File: src/rtl/interboard_link_if.sv
// Handshake and line signals between the game master, interboard_link_tx and the peer board.
interface interboard_link_if;
    logic       transmit;
    logic       ctrl_en;
    logic [2:0] ctrl_msg_type;
    logic [4:0] ctrl_number;
    logic       ack_in;
    logic       tx_line;
    logic       inter_ready;
    logic       busy;
    logic       link_err;

    modport master (
        output transmit, ctrl_en, ctrl_msg_type, ctrl_number, ack_in,
        input  tx_line, inter_ready, busy, link_err
    );

    modport slave (
        input  transmit, ctrl_en, ctrl_msg_type, ctrl_number, ack_in,
        output tx_line, inter_ready, busy, link_err
    );
endinterface

File: src/rtl/interboard_link_tx.sv
// UART-style message transmitter with peer acknowledge, timeout retry and sticky error.
// Optional odd parity bit enabled by defining INTERBOARD_PARITY_EN.
module interboard_link_tx #(
    parameter int BIT_CYCLES  = 868,
    parameter int ACK_TIMEOUT = 100000,
    parameter int MAX_RETRY   = 3
) (
    input  logic              clk,
    input  logic              rst,
    interboard_link_if.slave  bus
);
    localparam int BW = $clog2(BIT_CYCLES);
    localparam int WW = $clog2(ACK_TIMEOUT);
    localparam int RW = $clog2(MAX_RETRY + 2);
    localparam logic [BW-1:0] BAUD_LAST = BW'(BIT_CYCLES - 1);
    localparam logic [WW-1:0] WAIT_LAST = WW'(ACK_TIMEOUT - 1);
    localparam logic [RW-1:0] RETRY_MAX = RW'(MAX_RETRY);

    typedef enum logic [2:0] {
        ST_IDLE, ST_START, ST_DATA, ST_PARITY, ST_STOP, ST_WAIT_ACK, ST_DONE, ST_ERROR
    } state_t;

    function automatic logic odd_parity(input logic [7:0] d);
        return ~(^d);
    endfunction

    state_t        state_r, state_s;
    logic [BW-1:0] baud_r, baud_s;
    logic [2:0]    bit_idx_r, bit_idx_s;
    logic [WW-1:0] wait_r, wait_s;
    logic [RW-1:0] retry_r, retry_s;
    logic [7:0]    payload_r, payload_s;
    logic          ack_sync1_r, ack_sync2_r, ack_prev_r;
    logic          tx_line_r, inter_ready_r, busy_r, link_err_r;
    logic          tx_s, busy_s, baud_end_s, ack_edge_s;

    assign baud_end_s = (baud_r == BAUD_LAST);
    assign ack_edge_s = ack_sync2_r & ~ack_prev_r;

    // Next-state logic: frame sequencing, ack wait, retry and error decisions.
    always_comb begin
        state_s   = state_r;
        baud_s    = baud_r;
        bit_idx_s = bit_idx_r;
        wait_s    = wait_r;
        retry_s   = retry_r;
        payload_s = payload_r;
        case (state_r)
            ST_IDLE: begin
                if (bus.ctrl_en && bus.transmit) begin
                    state_s   = ST_START;
                    payload_s = {bus.ctrl_number, bus.ctrl_msg_type};
                    retry_s   = '0;
                    baud_s    = '0;
                end else begin
                    state_s = ST_IDLE;
                end
            end
            ST_START: begin
                if (baud_end_s) begin
                    state_s   = ST_DATA;
                    baud_s    = '0;
                    bit_idx_s = 3'd0;
                end else begin
                    baud_s = baud_r + BW'(1);
                end
            end
            ST_DATA: begin
                if (baud_end_s) begin
                    baud_s = '0;
                    if (bit_idx_r == 3'd7) begin
`ifdef INTERBOARD_PARITY_EN
                        state_s = ST_PARITY;
`else
                        state_s = ST_STOP;
`endif
                    end else begin
                        bit_idx_s = bit_idx_r + 3'd1;
                    end
                end else begin
                    baud_s = baud_r + BW'(1);
                end
            end
            ST_PARITY: begin
                if (baud_end_s) begin
                    state_s = ST_STOP;
                    baud_s  = '0;
                end else begin
                    baud_s = baud_r + BW'(1);
                end
            end
            ST_STOP: begin
                if (baud_end_s) begin
                    state_s = ST_WAIT_ACK;
                    baud_s  = '0;
                    wait_s  = '0;
                end else begin
                    baud_s = baud_r + BW'(1);
                end
            end
            ST_WAIT_ACK: begin
                // An ack edge takes priority over an expiring timeout.
                if (ack_edge_s) begin
                    state_s = ST_DONE;
                end else if (wait_r == WAIT_LAST) begin
                    if (retry_r < RETRY_MAX) begin
                        state_s = ST_START;
                        retry_s = retry_r + RW'(1);
                        baud_s  = '0;
                    end else begin
                        state_s = ST_ERROR;
                    end
                end else begin
                    wait_s = wait_r + WW'(1);
                end
            end
            ST_DONE:  state_s = ST_IDLE;
            ST_ERROR: state_s = ST_ERROR;
            default:  state_s = ST_IDLE;
        endcase
    end

    // Output values for the upcoming state, so the registered line tracks the FSM without lag.
    always_comb begin
        tx_s = 1'b1;
        case (state_s)
            ST_START:  tx_s = 1'b0;
            ST_DATA:   tx_s = payload_s[bit_idx_s];
            ST_PARITY: tx_s = odd_parity(payload_s);
            default:   tx_s = 1'b1;
        endcase
    end

    assign busy_s = (state_s == ST_START) || (state_s == ST_DATA) || (state_s == ST_PARITY) ||
                    (state_s == ST_STOP)  || (state_s == ST_WAIT_ACK);

    // State, counters, payload, ack synchronizer and registered outputs.
    always_ff @(posedge clk or posedge rst) begin
        if (rst) begin
            state_r       <= ST_IDLE;
            baud_r        <= '0;
            bit_idx_r     <= 3'd0;
            wait_r        <= '0;
            retry_r       <= '0;
            payload_r     <= 8'd0;
            ack_sync1_r   <= 1'b0;
            ack_sync2_r   <= 1'b0;
            ack_prev_r    <= 1'b0;
            tx_line_r     <= 1'b1;
            inter_ready_r <= 1'b0;
            busy_r        <= 1'b0;
            link_err_r    <= 1'b0;
        end else begin
            state_r       <= state_s;
            baud_r        <= baud_s;
            bit_idx_r     <= bit_idx_s;
            wait_r        <= wait_s;
            retry_r       <= retry_s;
            payload_r     <= payload_s;
            ack_sync1_r   <= bus.ack_in;
            ack_sync2_r   <= ack_sync1_r;
            ack_prev_r    <= ack_sync2_r;
            tx_line_r     <= tx_s;
            inter_ready_r <= (state_s == ST_DONE);
            busy_r        <= busy_s;
            link_err_r    <= (state_s == ST_ERROR);
        end
    end

    assign bus.tx_line     = tx_line_r;
    assign bus.inter_ready = inter_ready_r;
    assign bus.busy        = busy_r;
    assign bus.link_err    = link_err_r;
endmodule

File: src/flat_wrapper.sv
// flat-port wrapper written by rule: the top's interface ports become plain ports
module interboard_link_tx_flat 
#(
    parameter int BIT_CYCLES  = 868,
    parameter int ACK_TIMEOUT = 100000,
    parameter int MAX_RETRY   = 3
)
  (clk, rst, bus_transmit, bus_ctrl_en, bus_ctrl_msg_type, bus_ctrl_number, bus_ack_in, bus_tx_line, bus_inter_ready, bus_busy, bus_link_err);
  interboard_link_if bus_i ();
  input  logic clk;
  input  logic rst;
  input wire logic [$bits(bus_i.transmit)-1:0] bus_transmit;
  input wire logic [$bits(bus_i.ctrl_en)-1:0] bus_ctrl_en;
  input wire logic [$bits(bus_i.ctrl_msg_type)-1:0] bus_ctrl_msg_type;
  input wire logic [$bits(bus_i.ctrl_number)-1:0] bus_ctrl_number;
  input wire logic [$bits(bus_i.ack_in)-1:0] bus_ack_in;
  output wire logic [$bits(bus_i.tx_line)-1:0] bus_tx_line;
  output wire logic [$bits(bus_i.inter_ready)-1:0] bus_inter_ready;
  output wire logic [$bits(bus_i.busy)-1:0] bus_busy;
  output wire logic [$bits(bus_i.link_err)-1:0] bus_link_err;
  assign bus_i.transmit = bus_transmit;
  assign bus_i.ctrl_en = bus_ctrl_en;
  assign bus_i.ctrl_msg_type = bus_ctrl_msg_type;
  assign bus_i.ctrl_number = bus_ctrl_number;
  assign bus_i.ack_in = bus_ack_in;
  assign bus_tx_line = bus_i.tx_line;
  assign bus_inter_ready = bus_i.inter_ready;
  assign bus_busy = bus_i.busy;
  assign bus_link_err = bus_i.link_err;
  interboard_link_tx #(.BIT_CYCLES(BIT_CYCLES), .ACK_TIMEOUT(ACK_TIMEOUT), .MAX_RETRY(MAX_RETRY)) u_core (.clk(clk), .rst(rst), .bus(bus_i));
endmodule
File: config.mk
export PLATFORM = asap7
export DESIGN_NAME = interboard_link_tx_flat
export DESIGN_NICKNAME = d
export VERILOG_FILES = /design/src/rtl/interboard_link_if.sv /design/src/rtl/interboard_link_tx.sv /design/src/flat_wrapper.sv
export SDC_FILE = /design/constraint.sdc
export NUM_CORES = 1
export LEC_CHECK = 0
export BUFFER_PORTS_ARGS = -buffer_cell BUFx2_ASAP7_75t_R
export CAP_MARGIN = 20
export CORE_MARGIN = 1
export CORE_UTILIZATION = 35
export CORNER = BC
export CTS_BUF_LIST = BUFx2_ASAP7_75t_R BUFx4_ASAP7_75t_R BUFx8_ASAP7_75t_R
export CTS_CLUSTER_SIZE = 40
export DETAILED_ROUTE_END_ITERATION = 16
export PLACE_DENSITY = 0.54
export RECOVER_POWER = 100
export SLEW_MARGIN = 0
export SYNTH_ARGS = -nofsm -noshare
export SYNTH_HDL_FRONTEND = slang
export SYNTH_SLANG_ARGS = --single-unit
File: constraint.sdc
# times in ps, capacitances in fF
create_clock -name clk -period 330 [get_ports clk]
set_input_delay 66 -clock clk [delete_from_list [all_inputs] [get_ports clk]]
set_output_delay 66 -clock clk [all_outputs]
set_load 2 [all_outputs]
File: asap7_excerpts/config.mk
# Excerpt of asap7/config.mk
# The design's config.mk overrides what is set with ?=.
export DONT_USE_CELLS          = *x1p*_ASAP7* *xp*_ASAP7*
export DONT_USE_CELLS          += SDF* ICG*
export IO_PLACER_H             ?= M4
export IO_PLACER_V             ?= M5
export PLACE_DENSITY ?= 0.60
export MIN_ROUTING_LAYER       ?= M2
export MIN_CLK_ROUTING_LAYER   ?= M4
export MAX_ROUTING_LAYER       ?= M7
File: asap7_excerpts/tech.lef
# Excerpt of asap7/lef/asap7_tech_1x_201209.lef
LAYER M2
  TYPE ROUTING ;
  DIRECTION HORIZONTAL ;
  WIDTH 0.018 ;
  PITCH 0.045 0.036 ;
END M2
LAYER M3
  TYPE ROUTING ;
  DIRECTION VERTICAL ;
  PITCH 0.036 ;
  WIDTH 0.018 ;
END M3
LAYER M4
  TYPE ROUTING ;
  DIRECTION HORIZONTAL ;
  PITCH 0.048 ;
  WIDTH 0.024 ;
END M4
LAYER M5
  TYPE ROUTING ;
  DIRECTION VERTICAL ;
  PITCH 0.048 ;
  WIDTH 0.024 ;
END M5
LAYER M6
  TYPE ROUTING ;
  DIRECTION HORIZONTAL ;
  PITCH 0.064 ;
  WIDTH 0.032 ;
END M6
LAYER M7
  TYPE ROUTING ;
  DIRECTION VERTICAL ;
  PITCH 0.064 ;
  WIDTH 0.032 ;
  TYPE ROUTING ;
  DIRECTION VERTICAL ;
END M7
# Excerpt of asap7/lef/asap7sc7p5t_28_R_1x_220121a.lef
SITE asap7sc7p5t
  CLASS CORE ;
  SIZE 0.054 BY 0.270 ;
END asap7sc7p5t
File: asap7_excerpts/setRC.tcl
# Excerpt of asap7/setRC.tcl
# kohm/um and fF/um, for estimates until the routed wires are extracted.
set_layer_rc -layer M2 -resistance 4.62311E-02 -capacitance 1.84542E-01
set_layer_rc -layer M3 -resistance 3.63251E-02 -capacitance 1.53955E-01
set_layer_rc -layer M4 -resistance 2.03083E-02 -capacitance 1.89434E-01
set_layer_rc -layer M5 -resistance 1.93005E-02 -capacitance 1.71593E-01
set_layer_rc -layer M6 -resistance 1.18619E-02 -capacitance 1.76146E-01
set_layer_rc -layer M7 -resistance 1.25311E-02 -capacitance 1.47030E-01
set_wire_rc -signal -resistance 3.23151E-02 -capacitance 1.73323E-01
set_wire_rc -clock -resistance 5.13971E-02 -capacitance 1.44549E-01
File: asap7_excerpts/cells.lib
/* An excerpt, not the whole library; the values are those that the flow read. Cells: for some kinds
   of gate, the type with the most total area after synthesis of run 1. Some cells of the worst
   setup path after layout of run 1 are included. Some of that path's arcs have their delay table,
   with only the index points near the path's slews and loads. Further tables are examples, with
   their first few index points only. All files have the units and conditions of the first. Other
   cells, attributes and tables are omitted. */
/* asap7/lib/NLDM/asap7sc7p5t_OA_RVT_FF_nldm_211120.lib.gz */
library (asap7sc7p5t_OA_RVT_FF_nldm_211120) {
  delay_model : table_lookup;
  capacitive_load_unit (1,ff);
  leakage_power_unit : "1pW";
  time_unit : "1ps";
  voltage_unit : "1V";
  input_threshold_pct_fall : 50;
  input_threshold_pct_rise : 50;
  nom_temperature : 0;
  nom_voltage : 0.77;
  output_threshold_pct_fall : 50;
  output_threshold_pct_rise : 50;
  slew_lower_threshold_pct_fall : 10;
  slew_lower_threshold_pct_rise : 10;
  slew_upper_threshold_pct_fall : 90;
  slew_upper_threshold_pct_rise : 90;
  operating_conditions (PVT_0P77V_0C) {
    process : 1;
    temperature : 0;
    voltage : 0.77;
  }
  lu_table_template (delay_template_7x7_x1) {
    variable_1 : input_net_transition;
    variable_2 : total_output_net_capacitance;
  }
  cell (OA21x2_ASAP7_75t_R) {
    area : 0.10206;
    pin (Y) {
      direction : output;
      function : "(A1 * B) + (A2 * B)";
      max_capacitance : 92.16;
      timing () {
        related_pin : "A2";
        timing_sense : positive_unate;
        timing_type : combinational;
        cell_fall (delay_template_7x7_x1) {
          index_1 ("20, 40");
          index_2 ("2.88, 5.76");
          values ( \
            "23.7336, 27.8441", \
            "28.526, 32.736" \
          );
        }
      }
    }
    pin (A1) {
      direction : input;
      capacitance : 0.618357;
      rise_capacitance : 0.61012;
      fall_capacitance : 0.618357;
    }
    pin (A2) {
      direction : input;
      capacitance : 0.64849;
      rise_capacitance : 0.64849;
      fall_capacitance : 0.648421;
    }
    pin (B) {
      direction : input;
      capacitance : 0.636321;
      rise_capacitance : 0.636321;
      fall_capacitance : 0.629252;
    }
  }
}
/* asap7/lib/NLDM/asap7sc7p5t_SIMPLE_RVT_FF_nldm_211120.lib.gz */
library (asap7sc7p5t_SIMPLE_RVT_FF_nldm_250407) {
  lu_table_template (delay_template_7x7) {
    variable_1 : input_net_transition;
    variable_2 : total_output_net_capacitance;
  }
  power_lut_template (power_template_7x7) {
    variable_1 : input_transition_time;
    variable_2 : total_output_net_capacitance;
  }
  cell (AND2x4_ASAP7_75t_R) {
    area : 0.1458;
    pin (Y) {
      direction : output;
      function : "(A * B)";
      max_capacitance : 184.32;
      timing () {
        related_pin : "B";
        timing_sense : positive_unate;
        timing_type : combinational;
        cell_rise (delay_template_7x7) {
          index_1 ("5, 10, 20");
          index_2 ("2.88, 5.76");
          values ( \
            "14.0492, 16.5452", \
            "15.5063, 17.9984", \
            "18.0845, 20.5913" \
          );
        }
      }
    }
    pin (A) {
      direction : input;
      capacitance : 1.12829;
      rise_capacitance : 1.12829;
      fall_capacitance : 1.10568;
    }
    pin (B) {
      direction : input;
      capacitance : 1.0873;
      rise_capacitance : 1.08537;
      fall_capacitance : 1.0873;
    }
  }
  cell (AND3x1_ASAP7_75t_R) {
    area : 0.08748;
    cell_leakage_power : 64.4823;
    leakage_power () {
      value : 64.4823;
    }
    pin (Y) {
      direction : output;
      function : "(A * B * C)";
      max_capacitance : 46.08;
    }
    pin (A) {
      direction : input;
      capacitance : 0.653322;
      rise_capacitance : 0.652422;
      fall_capacitance : 0.653322;
    }
    pin (B) {
      direction : input;
      capacitance : 0.612447;
      rise_capacitance : 0.612447;
      fall_capacitance : 0.601276;
    }
    pin (C) {
      direction : input;
      capacitance : 0.645417;
      rise_capacitance : 0.645417;
      fall_capacitance : 0.633478;
    }
  }
  cell (OR3x1_ASAP7_75t_R) {
    area : 0.08748;
    cell_leakage_power : 72.8067;
    leakage_power () {
      value : 72.8067;
    }
    pin (Y) {
      direction : output;
      function : "(A) + (B) + (C)";
      max_capacitance : 46.08;
      internal_power () {
        related_pin : "C";
        rise_power (power_template_7x7) {
          index_1 ("5, 10");
          index_2 ("0.72, 1.44, 2.88");
          values ( \
            "0.327337, 0.338049, 0.346841", \
            "0.319188, 0.327706, 0.337795" \
          );
        }
      }
    }
    pin (A) {
      direction : input;
      capacitance : 0.653695;
      rise_capacitance : 0.653695;
      fall_capacitance : 0.652467;
    }
    pin (B) {
      direction : input;
      capacitance : 0.613187;
      rise_capacitance : 0.60146;
      fall_capacitance : 0.613187;
    }
    pin (C) {
      direction : input;
      capacitance : 0.646268;
      rise_capacitance : 0.633163;
      fall_capacitance : 0.646268;
    }
  }
  cell (OR5x1_ASAP7_75t_R) {
    area : 0.11664;
    pin (Y) {
      direction : output;
      function : "(A) + (B) + (C) + (D) + (E)";
      max_capacitance : 46.08;
      timing () {
        related_pin : "E";
        timing_sense : positive_unate;
        timing_type : combinational;
        cell_fall (delay_template_7x7) {
          index_1 ("20, 40");
          index_2 ("1.44, 2.88");
          values ( \
            "36.968, 42.1233", \
            "39.3605, 44.5211" \
          );
        }
      }
    }
    pin (A) {
      direction : input;
      capacitance : 0.56734;
      rise_capacitance : 0.56734;
      fall_capacitance : 0.565436;
    }
    pin (B) {
      direction : input;
      capacitance : 0.522478;
      rise_capacitance : 0.511084;
      fall_capacitance : 0.522478;
    }
    pin (C) {
      direction : input;
      capacitance : 0.520474;
      rise_capacitance : 0.508527;
      fall_capacitance : 0.520474;
    }
    pin (D) {
      direction : input;
      capacitance : 0.52088;
      rise_capacitance : 0.508005;
      fall_capacitance : 0.52088;
    }
    pin (E) {
      direction : input;
      capacitance : 0.561649;
      rise_capacitance : 0.547954;
      fall_capacitance : 0.561649;
    }
  }
  cell (XNOR2x1_ASAP7_75t_R) {
    area : 0.17496;
    pin (Y) {
      direction : output;
      function : "(A * B) + (!A * !B)";
      max_capacitance : 46.08;
      timing () {
        related_pin : "B";
        timing_sense : non_unate;
        timing_type : combinational;
        cell_rise (delay_template_7x7) {
          index_1 ("20, 40");
          index_2 ("0.72, 1.44");
          values ( \
            "10.4827, 12.7339", \
            "13.1471, 15.8437" \
          );
        }
      }
    }
    pin (A) {
      direction : input;
      capacitance : 1.68122;
      rise_capacitance : 1.63658;
      fall_capacitance : 1.68122;
    }
    pin (B) {
      direction : input;
      capacitance : 1.69924;
      rise_capacitance : 1.68495;
      fall_capacitance : 1.69924;
    }
  }
  cell (XNOR2x2_ASAP7_75t_R) {
    area : 0.16038;
    cell_leakage_power : 154.365;
    leakage_power () {
      value : 154.365;
    }
    pin (Y) {
      direction : output;
      function : "(A * B) + (!A * !B)";
      max_capacitance : 92.16;
    }
    pin (A) {
      direction : input;
      capacitance : 1.08224;
      rise_capacitance : 1.07583;
      fall_capacitance : 1.08224;
    }
    pin (B) {
      direction : input;
      capacitance : 1.01434;
      rise_capacitance : 1.01434;
      fall_capacitance : 0.918217;
    }
  }
}
/* asap7/lib/NLDM/asap7sc7p5t_SEQ_RVT_FF_nldm_220123.lib */
library (asap7sc7p5t_SEQ_RVT_FF_nldm_220123) {
  lu_table_template (delay_template_7x7) {
    variable_1 : input_net_transition;
    variable_2 : total_output_net_capacitance;
  }
  power_lut_template (passive_power_template_7x1) {
    variable_1 : input_transition_time;
  }
  cell (DFFASRHQNx1_ASAP7_75t_R) {
    area : 0.37908;
    leakage_power () {
      value : 190.671;
    }
    pin (QN) {
      direction : output;
      function : "IQN";
      max_capacitance : 46.08;
      timing () {
        related_pin : "CLK";
        timing_sense : non_unate;
        timing_type : rising_edge;
        cell_fall (delay_template_7x7) {
          index_1 ("20, 40, 80");
          index_2 ("1.44, 2.88, 5.76, 11.52");
          values ( \
            "44.7739, 51.0991, 60.73, 76.2625", \
            "48.9207, 55.2367, 64.8754, 80.4174", \
            "54.4289, 60.7485, 70.3828, 85.9414" \
          );
        }
      }
    }
    pin (CLK) {
      direction : input;
      capacitance : 0.503152;
      rise_capacitance : 0.503152;
      fall_capacitance : 0.502958;
      internal_power () {
        when : "(!D * !RESETN * !SETN * !QN)";
        rise_power (passive_power_template_7x1) {
          index_1 ("5, 10");
          values ( \
            "0.3345, 0.32966" \
          );
        }
      }
    }
    pin (D) {
      direction : input;
      capacitance : 0.623429;
      rise_capacitance : 0.623429;
      fall_capacitance : 0.620511;
    }
    pin (RESETN) {
      direction : input;
      capacitance : 0.802909;
      rise_capacitance : 0.802909;
      fall_capacitance : 0.800303;
    }
    pin (SETN) {
      direction : input;
      capacitance : 1.16446;
      rise_capacitance : 1.16211;
      fall_capacitance : 1.16446;
    }
    ff (IQN,IQNN) {
      clear : "!SETN";
      clocked_on : "CLK";
      next_state : "!D";
      preset : "!RESETN";
    }
  }
}
# == Use of the excerpt's cells after synthesis of run 1 ==
# synth_cell_usage
cell,n,area_um2
DFFASRHQNx1,51,19.333
OR3x1,26,2.274
XNOR2x2,14,2.245
AND3x1,21,1.837
OR5x1,9,1.050
OA21x2,6,0.612
XNOR2x1,2,0.350
AND2x4,1,0.146
types not in the excerpt (26),186,17.452
all cells,316,45.300

# == Worst setup path after layout of run 1, arc by arc ==
# Loads are pin plus wire capacitance. Wire resistance can move a delay away from a plain table lookup.
# layout_path_start
path_type,reg-to-reg
launch_clock_arrival_ps,44.3
# layout_path_arcs
cell,pins,edge_in_out,wire_delay_in_ps,input_transition_ps,fanout,output_load_fF,arc_delay_ps
DFFASRHQNx1,CLK -> QN,rise -> fall,0.0,21.6,4,3.56,53.6
OR4x1,A -> Y,fall -> fall,0.2,31.0,5,3.53,37.4
OR5x1,D -> Y,fall -> fall,0.4,25.1,3,2.87,42.4
OA21x2,A2 -> Y,fall -> fall,0.4,23.4,6,5.43,27.7
OR5x1,B -> Y,fall -> fall,1.2,19.4,2,1.45,33.7
OR3x1,C -> Y,fall -> fall,0.2,15.5,5,4.98,33.1
OR5x1,E -> Y,fall -> fall,1.3,31.5,2,2.48,42.0
XNOR2x1,B -> Y,fall -> rise,0.2,21.4,1,1.15,12.0
AND2x4,B -> Y,rise -> rise,0.1,15.5,1,0.66,15.0
# layout_path_end
t_arrival_ps,345.0
required_time_ps,361.7
path_slack_ps,16.6

==> results of run 1 <==
layer usage:
| metal | up-vias | track usage (%) | routed length (um) |
|---|---|---|---|
| M7 | - | 0 | 0 |
| M6 | 0 | 0 | 0 |
| M5 | 0 | 2.14 | 26 |
| M4 | 20 | 1.43 | 30 |
| M3 | 73 | 11.6 | 408 |
| M2 | 1752 | 13.3 | 329 |
| M1 | 1187 | - | - |
power by group:
| group | internal (mW) | total (mW) | switching (mW) |
|---|---|---|---|
| clock | 0.0434 | 0.120 | 0.0762 |
| combinational | 0.215 | 0.380 | 0.165 |
| sequential | 0.209 | 0.244 | 0.0344 |
cells in the final DEF, fill, tap and decap left out, types with 3 or more instances in the layout:
| cell type | instances |
|---|---|
| DFFASRHQNx1_ASAP7_75t_R | 51 |
| TIEHIx1_ASAP7_75t_R | 51 |
| INVx1_ASAP7_75t_R | 38 |
| OR3x1_ASAP7_75t_R | 27 |
| AND3x1_ASAP7_75t_R | 21 |
| BUFx2_ASAP7_75t_R | 20 |
| NOR2x1_ASAP7_75t_R | 18 |
| AND2x2_ASAP7_75t_R | 17 |
| XNOR2x2_ASAP7_75t_R | 14 |
| OR4x1_ASAP7_75t_R | 14 |
| OAI21x1_ASAP7_75t_R | 14 |
| OR2x2_ASAP7_75t_R | 12 |
| AO21x1_ASAP7_75t_R | 12 |
| NAND2x1_ASAP7_75t_R | 11 |
| OR5x1_ASAP7_75t_R | 9 |
| OA211x2_ASAP7_75t_R | 9 |
| OA21x2_ASAP7_75t_R | 6 |
| XOR2x2_ASAP7_75t_R | 6 |
| BUFx4_ASAP7_75t_R | 5 |
| BUFx3_ASAP7_75t_R | 5 |
| OA31x2_ASAP7_75t_R | 4 |
| AND4x1_ASAP7_75t_R | 3 |
| AO31x2_ASAP7_75t_R | 3 |
| AOI21x1_ASAP7_75t_R | 3 |
cell type report:
class	count	area share, %
inverters	40	3.45
tie cells	51	4.29
flip-flops and latches	51	37.2
repair buffers	25	3.79
well taps	82	4.60
clock buffers	6	1.12
multi-input cells	216	45.2
clock inverters	2	0.281
registers in the layout (all words and copies together) (netlist names), 3 cells and up:
signal and cells:
u_core.wait_r 17, u_core.baud_r 10, u_core.payload_r 8, u_core.bit_idx_r 3, u_core.retry_r 3, u_core.state_r 3
stage by stage:
stage | power [mW] | worst slack [ps] | utilization (%) | hold slack, ps | area (um^2)
floorplan | 0.585 | 30.0 | - | 30.8 | 47.5
CTS | 0.752 | 17.2 | 41.5 | 16.8 | 52.1
global placement | 0.631 | 24.0 | 40.9 | 31.1 | 51.3
detailed placement | 0.633 | 20.3 | 40.9 | 31.4 | 51.3
finish | 0.744 | 16.6 | 41.4 | 18.6 | 51.9
global route | 0.777 | 6.36 | 41.4 | 15.7 | 51.9
critical path, cell delays in order (launching register included):
cell	delay [ps]
DFFASRHQNx1_ASAP7_75t_R	54
OR4x1_ASAP7_75t_R	37
OR5x1_ASAP7_75t_R	42
OA21x2_ASAP7_75t_R	28
OR5x1_ASAP7_75t_R	34
OR3x1_ASAP7_75t_R	33
OR5x1_ASAP7_75t_R	42
XNOR2x1_ASAP7_75t_R	12
AND2x4_ASAP7_75t_R	15
kinds of logic (layout without fill, tap and decap cells):
group,count (synthesis),in the layout,share of synthesized area [%]
other cells,1,51,0.0966
compound gates,56,56,15.5
simple gates,138,138,28.5
flops,51,51,42.7
xor+xnor,22,22,7.85
buf+inv,48,73,5.31
cell usage after synthesis (all sizes together) (6+ instances only):
library cell | n | area share, %
BUF | 8 | 1.4
OAI21 | 14 | 3.6
OR3 | 27 | 5.2
OA21 | 6 | 1.4
NOR2 | 18 | 3.5
AO21 | 12 | 2.3
AND3 | 21 | 4.1
OR2 | 12 | 2.3
OR5 | 9 | 2.3
XNOR2 | 16 | 5.7
INV | 40 | 4.0
XOR2 | 6 | 2.1
AND2 | 18 | 3.6
NAND2 | 11 | 2.1
OA211 | 9 | 2.3
OR4 | 14 | 3.2
DFFASRHQN | 51 | 43
how the worst min path moves through the flow:
stage	slack, ps	end	cells past startpoint
6_report	19	u_core.ack_sync1_r	1
3_5_place_dp	31	u_core.ack_sync2_r	1
2_1_floorplan	31	u_core.ack_sync2_r	1
4_1_cts	17	u_core.ack_sync1_r	1
5_1_grt	16	u_core.ack_sync1_r	1
3_3_place_gp	31	u_core.ack_sync2_r	1
==> summary.json, run 1 <==
{
  "synthArstFlopShare_pct": 100,
  "drt_drc_violations_left": 0,
  "cts.htree.levels": 2,
  "die_x_um": 13.4,
  "antenna-diode-count": 0,
  "hold_path_class": "in2reg",
  "startpoint": "u_core.wait_r[0]",
  "core_area_um2": 126,
  "route.vias.total": 3032,
  "post_layout_nonfiller_instances": 473,
  "tightest_slew_ps": 138,
  "floorplan.die_area_um2": 179,
  "final.min_clock_period_ps": 313,
  "clk_pin_slew_worst_paths_ps": 22,
  "grt_pass1_wl_um": 1350,
  "clock-skew-final_ps": 3.03,
  "syn-mean-instance-area_um2": 0.143,
  "post_cts_hold_buffer_count": 0,
  "number_of_core_rows": 41,
  "worst-setup-path-type": "reg2reg",
  "tritoncts.num_buffers": 5,
  "detailed_place_hpwl_um": 606,
  "postSynth.topFlopCell": "DFFASRHQNx1_ASAP7_75t_R",
  "setup_viol": 0,
  "reg2regPathDepth": 8,
  "synth_seq_area_share_pct": 42.7,
  "synth.ff_latch_count": 51,
  "regToRegStartpoint": "u_core.wait_r[0]",
  "finalHoldViolations": 0,
  "grt_setup_unrepaired": "false",
  "powerDensity_nw_per_um2": 14300,
  "gpl.final_weighted_congestion": 0.543,
  "gr-total-overflow": 0,
  "power.leakage_nw": 25.8,
  "timing.critical_path.to": "u_core.baud_r[9]",
  "final_layout_size_suffix_gt1_share_pct": 27.4,
  "report.final.slew_viol_count": 0,
  "worst_ep_required_time_ps": 362,
  "globalRouteTotalUtil_pct": 5.82,
  "run_status": "finished clean",
  "sequential_cell_area_um2": 19.3,
  "multiInputGateArea_um2": 23.5,
  "clock_tree_from_tritoncts": "built",
  "worstPathArrival_ps": 345,
  "crit_end_category": "flop",
  "start_util_pct": 36.1,
  "ioPinCount": 17,
  "syn_inst": 316,
  "clockBufferDepth": 2,
  "antenna_violating_nets_post_route": 0,
  "post_drt_wl_per_cell_um": 1.68,
  "io_buffer_count": 16,
  "relSlewSlack_pct": 56.9,
  "die_h_um": 13.4,
  "worst_vdd_rail_ir_drop_v": 0.00464,
  "postCtsSetupBuffers": 0,
  "placed_cells": 465,
  "worst-path-max-fanout": 6,
  "hold_path_startpoint": "bus_ack_in",
  "drtIter0Drc": 96,
  "first_pass_iters": 3,
  "clkLatencyLatePin_ps": 45,
  "fin_tns_setup_ps": 0,
  "critical_path.reg2reg.endpoint": "u_core.baud_r[9]",
  "cp-start-kind": "flop",
  "grt_start_max_net_pins": 31,
  "drt-total-wl_um": 794,
  "worst-r2r-setup-slack_ps": 17,
  "grt_pass1_vias": 2909,
  "cts.repair.resized": 0,
  "yosys_warnings": 1,
  "finalCritPeriodShare_pct": 95.0,
  "maxCapViolCount": 0,
  "number_of_different_library_cells_in_the_post_synthesis_netlist": 34,
  "clock_sinks": 51,
  "avgViaCountPerCell": 6.41,
  "fmax_ghz": 3.19,
  "cell_area_after_synthesis_um2": 45.3,
  "cts_root_buf": "BUFx4_ASAP7_75t_R",
  "area_delta_synth_final_pct": 14.7,
  "layout.nets": 403,
  "fill_cells": 675
}
Note: power is estimated with default switching activity, not from simulation.
==> run 2: changes to the inputs <==
Settings changed: ABC_AREA from default to 1, PLACE_DENSITY 0.54 to 0.53.
==> run 2 against run 1 <==
Compared with the run above: combinational power grew 5.3%; flip-flop and latch count is the same; synthesized cell count grew 34%; global-route usage shrank 0.17 points; die area grew 20%; total power grew 2.8%; area after synthesis grew 24%; worst setup slack gained 9.5 ps; via count grew 13%; clock-buffer cell count grew 1.
==> summary.json, run 2 <==
{
  "grt_pass1_vias": {"value": 3332, "change": "+15%"},
  "synthArstFlopShare": {"value": 100, "unit": "%", "change": "unchanged"},
  "critPathSlowestCell": "DFFASRHQNx1_ASAP7_75t_R",
  "finalCritPeriodShare": {"value": 92.1, "unit": "%", "change": "-2.9 points"},
  "relSlewSlack": {"value": 59.8, "unit": "%", "change": "+2.9 points"},
  "run_status": "finished clean",
  "finalHoldViolations": {"value": 0, "change": "unchanged"},
  "most_frequent_cells_after_synthesis": "INVx1_ASAP7_75t_R, OAI21x1_ASAP7_75t_R, NAND2x1_ASAP7_75t_R, DFFASRHQNx1_ASAP7_75t_R, NOR2x1_ASAP7_75t_R",
  "syn-mean-instance-area": {"value": 0.133, "unit": "um^2", "change": "-7.3%"},
  "first_pass_iters": {"value": 3, "change": "unchanged"},
  "most_numerous_cell_on_the_critical_path": "INVx1_ASAP7_75t_R",
  "start_util": {"value": 35.8, "unit": "%", "change": "-0.28 points"},
  "ioPinCount": {"value": 17, "change": "unchanged"},
  "core_area": {"value": 157, "unit": "um^2", "change": "+25%"},
  "synth-compound-area-share": {"value": 21.4, "unit": "%", "change": "+5.9 points"},
  "grt_start_max_net_pins": {"value": 39, "change": "+26%"},
  "tightest_slew": {"value": 129, "unit": "ps", "change": "-9.40 ps"},
  "crit_end_category": "flop",
  "cell_types_occupying_the_most_area_after_synthesis": "DFFASRHQNx1_ASAP7_75t_R, OAI21x1_ASAP7_75t_R, NAND2x1_ASAP7_75t_R, INVx1_ASAP7_75t_R, XOR2x2_ASAP7_75t_R",
  "timing.critical_path.max_delay_family": "buffers and inverters",
  "clockBufferDepth": {"value": 2, "change": "unchanged"},
  "powerDensity": {"value": 12600, "unit": "nW/um^2", "change": "-12%"},
  "crit_path_max_incr_delay": {"value": 57, "unit": "ps", "change": "+3 ps"},
  "worst_ep_required_time": {"value": 362, "unit": "ps", "change": "about the same"},
  "grt_pass1_wl": {"value": 1550, "unit": "um", "change": "+15%"},
  "tritoncts.num_buffers": {"value": 5, "change": "unchanged"},
  "m3WireLength": {"value": 461, "unit": "um", "change": "+13%"},
  "globalRouteTotalUtil": {"value": 5.65, "unit": "%", "change": "-0.17 points"},
  "area_delta_synth_final_pct": 7.68,
  "avgViaCountPerCell": {"value": 5.96, "change": "-7.0%"},
  "synth_top_cell_area_share": {"value": 34.4, "unit": "%", "change": "-8.3 points"},
  "cts_root_buf": "BUFx4_ASAP7_75t_R",
  "floorplan.die_area": {"value": 215, "unit": "um^2", "change": "+20%"},
  "largest_register_ff_count": {"value": 17, "change": "unchanged"},
  "cp-start-kind": "flop",
  "die_x": {"value": 14.7, "unit": "um", "change": "+9.7%"},
  "worst_vdd_rail_ir_drop": {"value": 0.00376, "unit": "V", "change": "-19%"},
  "cts.htree.levels": {"value": 2, "change": "unchanged"},
  "critical_path_buf_inv_count": {"value": 4, "change": "+4"},
  "fin_tns_setup": {"value": 0, "unit": "ps", "change": "unchanged"},
  "postCtsSetupBuffers": {"value": 0, "change": "unchanged"},
  "yosys_warnings": {"value": 1, "change": "unchanged"},
  "layout_top_registers": "u_core.wait_r: 17 flops, u_core.baud_r: 10 flops, u_core.payload_r: 8 flops",
  "worst-path-max-fanout": {"value": 20, "change": "+14"},
  "layout_commonest_cell": "INVx1_ASAP7_75t_R",
  "worst-setup-path-type": "reg2reg",
  "drt-total-wl": {"value": 925, "unit": "um", "change": "+16%"},
  "gr-total-overflow": {"value": 0, "change": "unchanged"},
  "drt-m2-wl": {"value": 403, "unit": "um", "change": "+22%"},
  "drtIter0Drc": {"value": 69, "change": "-28%"},
  "routed-wl-m4": {"value": 37, "unit": "um", "change": "+23%"},
  "synth-adder-area-share": {"value": 0, "unit": "%", "change": "unchanged"},
  "hold_path_class": "in2reg",
  "post-synth-top-count-cell": "INVx1_ASAP7_75t_R",
  "number_of_different_library_cells_in_the_post_synthesis_netlist": {"value": 37, "change": "+8.8%"},
  "final.setup.worst_slack": {"value": 26.1, "unit": "ps", "change": "+9.50 ps"},
  "clkLatencyLatePin": {"value": 45, "unit": "ps", "change": "about the same"},
  "io_buffer_count": {"value": 16, "change": "unchanged"},
  "finalCoreUtilization": {"value": 38.6, "unit": "%", "change": "-2.8 points"},
  "synthXorXnorAreaFrac": {"value": 5.42, "unit": "%", "change": "-2.4 points"},
  "antenna-diode-count": {"value": 0, "change": "unchanged"},
  "final.min_clock_period": {"value": 304, "unit": "ps", "change": "-9.50 ps"},
  "maxCapViolCount": {"value": 0, "change": "unchanged"},
  "layout.nets": {"value": 494, "change": "+23%"},
  "worstPathArrival": {"value": 336, "unit": "ps", "change": "-9 ps"},
  "yosys.area_share.simple": {"value": 27.8, "unit": "%", "change": "-0.79 points"},
  "cell_area_after_synthesis": {"value": 56.2, "unit": "um^2", "change": "+24%"},
  "power.leakage": {"value": 29.8, "unit": "nW", "change": "+15%"},
  "place_ws": {"value": 38.2, "unit": "ps", "change": "+18.0 ps"},
  "gpl.final_weighted_congestion": {"value": 0.506, "change": "-6.8%"},
  "drt_drc_violations_left": {"value": 0, "change": "unchanged"},
  "power_consumption": {"value": 0.764, "unit": "mW", "change": "+2.8%"},
  "clock_tree_from_tritoncts": "built",
  "clk_pin_slew_worst_paths": {"value": 21, "unit": "ps", "change": "about the same"},
  "syn_inst": {"value": 423, "change": "+34%"},
  "die_h": {"value": 14.7, "unit": "um", "change": "+9.7%"},
  "final_layout_size_suffix_gt1_share": {"value": 17.6, "unit": "%", "change": "-9.7 points"},
  "post_drt_wl_per_cell": {"value": 1.61, "unit": "um", "change": "-4.0%"},
  "final.hold.worst_slack": {"value": 17.4, "unit": "ps", "change": "-1.21 ps"},
  "fmax": {"value": 3.29, "unit": "GHz", "change": "+3.1%"},
  "synth_top_cell_by_area": "DFFASRHQNx1_ASAP7_75t_R",
  "synth.ff_latch_count": {"value": 51, "change": "unchanged"},
  "top_signal_layer_used": "M5",
  "cp_cell_sequence": "INVx1, AND3x4, INVx2, AO21x2, OAI21x1, NOR3x1, BUFx2, INVx1, AND3x1",
  "clock_sinks": {"value": 51, "change": "unchanged"},
  "cts.repair.resized": {"value": 0, "change": "unchanged"},
  "postSynth.topFlopCell": "DFFASRHQNx1_ASAP7_75t_R",
  "clock-skew-final": {"value": 3.28, "unit": "ps", "change": "+0.254 ps"},
  "antenna_violating_nets_post_route": {"value": 0, "change": "unchanged"},
  "grt_setup_unrepaired": "false",
  "route.vias.total": {"value": 3422, "change": "+13%"},
  "report.final.slew_viol_count": {"value": 0, "change": "unchanged"},
  "synth_seq_area_share": {"value": 34.4, "unit": "%", "change": "-8.3 points"},
  "synth_comb_area_leader": "simple AND/OR/NAND/NOR gates",
  "layout_common_cells": "INVx1_ASAP7_75t_R, OAI21x1_ASAP7_75t_R, NAND2x1_ASAP7_75t_R, DFFASRHQNx1_ASAP7_75t_R, TIEHIx1_ASAP7_75t_R",
  "post_cts_hold_buffer_count": {"value": 0, "change": "unchanged"},
  "setup_viol": {"value": 0, "change": "unchanged"},
  "detailed_place_hpwl": {"value": 679, "unit": "um", "change": "+12%"},
  "number_of_core_rows": {"value": 46, "change": "+12%"},
  "largest_register": "u_core.wait_r"
}
run 2: power by group:
| part | internal [mW] | switching, mW | total, mW |
|---|---|---|---|
| Clock | 0.0454 | 0.0770 | 0.122 |
| Sequential | 0.212 | 0.0298 | 0.242 |
| Combinational | 0.162 | 0.239 | 0.400 |
| Total | 0.419 | 0.345 | 0.764 |
run 2: metal layers:
metal	track usage, %	vias to the layer above
M1	-	1399
M2	13.0	1932
M3	11.5	76
M4	1.49	15
M5	1.51	0
M6	0	0
M7	0	-
run 2: through the flow:
stage	std cells	instance area [um^2]
final	574	60.5
after global routing	574	60.5
after floorplan	473	58.4
after global placement	566	60.1
after CTS	574	60.9
after detailed placement	566	60.1
run 2: path summary, 6_finish.rpt:
kind | startpoint | to | slack [ps] | cells past startpoint
worst max-delay path | u_core.state_r[0] | u_core.bus.link_err | 26 | 9
worst min-delay path | bus_ack_in | u_core.ack_sync1_r | 17 | 1
worst max register to register | u_core.state_r[0] | u_core.bus.link_err | 26 | 9
worst min register to register | u_core.ack_sync1_r | u_core.ack_sync2_r | 32 | 1
max in group asynchronous | rst | u_core.wait_r[4] | 196 | 3
min in group asynchronous | rst | u_core.bus.link_err | 38 | 2
run 2: cell type report:
class	count	area [um^2]
timing repair buffer	21	1.56
inverter	76	3.54
clock inverter	1	0.0583
sequential	51	19.3
clock buffer	7	0.656
tap	92	2.68
multi-input combinational	275	30.4
tie	51	2.23
fill	804	96.4
run 2: kinds of logic (layout without fill, tap and decap cells):
| logic type | count (synthesis) | count (layout) |
|---|---|---|
| AO/OA/AOI/OAI | 106 | 106 |
| flip-flops | 51 | 51 |
| AND/OR/NAND/NOR | 150 | 150 |
| other | 1 | 51 |
| buffers and inverters | 96 | 105 |
| XOR/XNOR | 19 | 19 |
==> run 3: changes to the inputs <==
Settings changed: BUFFER_PORTS_ARGS -buffer_cell BUFx2_ASAP7_75t_R to default, DONT_BUFFER_PORTS from default to 1, PLACE_DENSITY 0.53 to 0.52.
==> run 3 against run 2 <==
Compared with the run above: die area unchanged; worst setup slack got worse by 1.9 ps; largest cell class unchanged; critical path depth grew 1; largest power group unchanged; highest routed layer unchanged; critical endpoint is now u_core.bus.tx_line; via count increased by 1.9%; fmax decreased by 0.62%.
==> summary.json, run 3 (synthesized netlist as in run 2, its figures left out) <==
{
  "run_status": "finished clean",
  "critical_path_buf_inv_count": {"value": 3, "change": "-1"},
  "hold_path_startpoint": "bus_ack_in",
  "gpl.final_weighted_congestion": {"value": 0.512, "change": "+1.1%"},
  "grt_setup_unrepaired": "false",
  "grt_pass1_vias": {"value": 3271, "change": "-1.8%"},
  "post_cts_hold_buffer_count": {"value": 0, "change": "unchanged"},
  "area_delta_synth_final_pct": 5.76,
  "cts.htree.levels": {"value": 2, "change": "unchanged"},
  "critPathSlowestCell": "DFFASRHQNx1_ASAP7_75t_R",
  "clockBufferDepth": {"value": 2, "change": "unchanged"},
  "gr-total-overflow": {"value": 0, "change": "unchanged"},
  "powerDensity": {"value": 13100, "unit": "nW/um^2", "change": "+3.8%"},
  "clock_sinks": {"value": 51, "change": "unchanged"},
  "cp_cell_sequence": "AND3x4, INVx2, NOR2x1, INVx3, OAI21x1, NOR3x1, BUFx2, OAI21x1, AOI21x1, OAI21x1",
  "start_util": {"value": 35.8, "unit": "%", "change": "unchanged"},
  "fmax": {"value": 3.27, "unit": "GHz", "change": "-0.62%"},
  "placed_cells": {"value": 549, "change": "-3.0%"},
  "grt.m3_usage": {"value": 11.5, "unit": "%", "change": "unchanged"},
  "antenna-diode-count": {"value": 0, "change": "unchanged"},
  "post_layout_nonfiller_instances": {"value": 557, "change": "-3.0%"},
  "finalCritPeriodShare": {"value": 92.7, "unit": "%", "change": "+0.57 points"},
  "clock-skew-final": {"value": 3.29, "unit": "ps", "change": "+0.00919 ps"},
  "startpoint": "u_core.state_r[1]",
  "clkLatencyLatePin": {"value": 45, "unit": "ps", "change": "about the same"},
  "min_path_cells": {"value": 0, "change": "-1"},
  "regToRegStartpoint": "u_core.state_r[1]",
  "largest_register": "u_core.wait_r",
  "use_m4": {"value": 1.77, "unit": "%", "change": "+0.28 points"},
  "cp-start-kind": "flop",
  "layout_top_registers": "u_core.wait_r: 17 flops, u_core.baud_r: 10 flops, u_core.payload_r: 8 flops",
  "layout.nets": {"value": 477, "change": "-3.4%"},
  "avgViaCountPerCell": {"value": 6.26, "change": "+5.0%"},
  "io_buffer_count": {"value": 0, "change": "-16"},
  "ioPinCount": {"value": 17, "change": "unchanged"},
  "hold-path-endpoint": "u_core.ack_sync1_r",
  "worstPathArrival": {"value": 347, "unit": "ps", "change": "+11 ps"},
  "worst_ep_required_time": {"value": 371, "unit": "ps", "change": "+9 ps"},
  "finalHoldViolations": {"value": 0, "change": "unchanged"},
  "drtIter0Drc": {"value": 60, "change": "-13%"},
  "clock_tree_from_tritoncts": "built",
  "worst_vdd_rail_ir_drop": {"value": 0.00366, "unit": "V", "change": "-2.6%"},
  "floorplan.die_area": {"value": 215, "unit": "um^2", "change": "unchanged"},
  "cts_root_buf": "BUFx4_ASAP7_75t_R",
  "gr-max-usage-layer": "M2",
  "clk_pin_slew_worst_paths": {"value": 22, "unit": "ps", "change": "about the same"},
  "most_numerous_cell_on_the_critical_path": "OAI21x1_ASAP7_75t_R",
  "setup_viol": {"value": 0, "change": "unchanged"},
  "drt_drc_violations_left": {"value": 0, "change": "unchanged"},
  "grt_start_max_net_pins": {"value": 52, "change": "+33%"},
  "worst-setup-path-type": "reg2reg",
  "maxCapViolCount": {"value": 0, "change": "unchanged"},
  "die_x": {"value": 14.7, "unit": "um", "change": "unchanged"},
  "die_h": {"value": 14.7, "unit": "um", "change": "unchanged"},
  "core_area": {"value": 157, "unit": "um^2", "change": "unchanged"},
  "relSlewSlack": {"value": 42.9, "unit": "%", "change": "-17 points"},
  "first_pass_iters": {"value": 3, "change": "unchanged"},
  "crit_path_max_incr_delay": {"value": 63, "unit": "ps", "change": "+6 ps"},
  "layout_common_cells": "INVx1_ASAP7_75t_R, OAI21x1_ASAP7_75t_R, NAND2x1_ASAP7_75t_R, DFFASRHQNx1_ASAP7_75t_R, TIEHIx1_ASAP7_75t_R",
  "fin_tns_setup": {"value": 0, "unit": "ps", "change": "unchanged"},
  "largest_register_ff_count": {"value": 17, "change": "unchanged"},
  "worst-path-max-fanout": {"value": 20, "change": "unchanged"},
  "cts.repair.resized": {"value": 0, "change": "unchanged"},
  "drt-total-wl": {"value": 941, "unit": "um", "change": "+1.7%"},
  "reg2regPathDepth": {"value": 10, "change": "+1"},
  "final.min_clock_period": {"value": 306, "unit": "ps", "change": "+1.90 ps"},
  "route.vias.total": {"value": 3488, "change": "+1.9%"},
  "global_route.usage.m2": {"value": 13.0, "unit": "%", "change": "about the same"},
  "finalCoreUtilization": {"value": 37.9, "unit": "%", "change": "-0.69 points"},
  "power.leakage": {"value": 29.2, "unit": "nW", "change": "-2.0%"},
  "hold_path_class": "in2reg",
  "report.final.slew_viol_count": {"value": 0, "change": "unchanged"},
  "tightest_slew": {"value": 183, "unit": "ps", "change": "+54.1 ps"},
  "timing.critical_path.max_delay_family": "buffers and inverters",
  "worst-r2r-setup-slack": {"value": 24, "unit": "ps", "change": "-2 ps"},
  "crit_end_category": "flop",
  "tritoncts.num_buffers": {"value": 5, "change": "unchanged"},
  "critical_path.reg2reg.endpoint": "u_core.bus.tx_line",
  "number_of_core_rows": {"value": 46, "change": "unchanged"},
  "layout_commonest_cell": "INVx1_ASAP7_75t_R",
  "globalRouteTotalUtil": {"value": 5.67, "unit": "%", "change": "+0.022 points"},
  "detailed_place_hpwl": {"value": 681, "unit": "um", "change": "+0.22%"},
  "post_drt_wl_per_cell": {"value": 1.69, "unit": "um", "change": "+4.8%"},
  "grt_pass1_wl": {"value": 1560, "unit": "um", "change": "+0.65%"},
  "postCtsSetupBuffers": {"value": 0, "change": "unchanged"},
  "antenna_violating_nets_post_route": {"value": 0, "change": "unchanged"},
  "final_layout_size_suffix_gt1_share": {"value": 14.4, "unit": "%", "change": "-3.2 points"}
}
-- run 3: cell types whose count changed in the layout (fill, tap and decap cells not counted), sizes merged --
cell	delta
BUF	-17
-- run 3: cell type report --
class                   instances  area [um^2]
inverters                      76         3.54
multi-input cells             275         30.4
well taps                      92         2.68
tie cells                      51         2.23
fillers                       818         97.5
clock inverters                 1       0.0875
flip-flops and latches         51         19.3
clock buffers                   7        0.860
repair buffers                  4        0.306
-- run 3: how the worst max path moves through the flow --
stage,to,slack (ps),depth (start not counted)
5_1_grt,u_core.bus.tx_line,12,11
4_1_cts,u_core.wait_r[4],37,11
2_1_floorplan,u_core.bus.tx_line,64,10
3_5_place_dp,u_core.bus.tx_line,39,9
3_3_place_gp,u_core.bus.tx_line,39,9
6_report,u_core.bus.tx_line,24,10
-- run 3: through the flow --
step | total power, mW | area [um^2] | setup WS [ps] | hold WS [ps]
2_1_floorplan | 0.641 | 58.4 | 64.1 | 30.8
6_report | 0.780 | 59.4 | 24.2 | 6.41
5_1_grt | 0.816 | 59.4 | 12.2 | 3.44
3_3_place_gp | 0.643 | 58.8 | 39.1 | 32.6
4_1_cts | 0.791 | 59.8 | 37.0 | 4.59
3_5_place_dp | 0.647 | 58.8 | 39.1 | 32.8
-- run 3: power by group --
group | leakage, nW | internal, mW | switching [mW]
Combinational | 23.0 | 0.155 | 0.238
Clock | 0.750 | 0.0657 | 0.0789
Sequential | 5.40 | 0.212 | 0.0303
-- run 3: per-layer routing --
layer  vias up  part of all wire, %  wire length (um)
M5           0                  1.8                17
M7           -                    0                 0
M3         119                   51               480
M4          14                  5.7                54
M6           0                    0                 0
M1        1365                    -                 -
M2        1990                   41               388
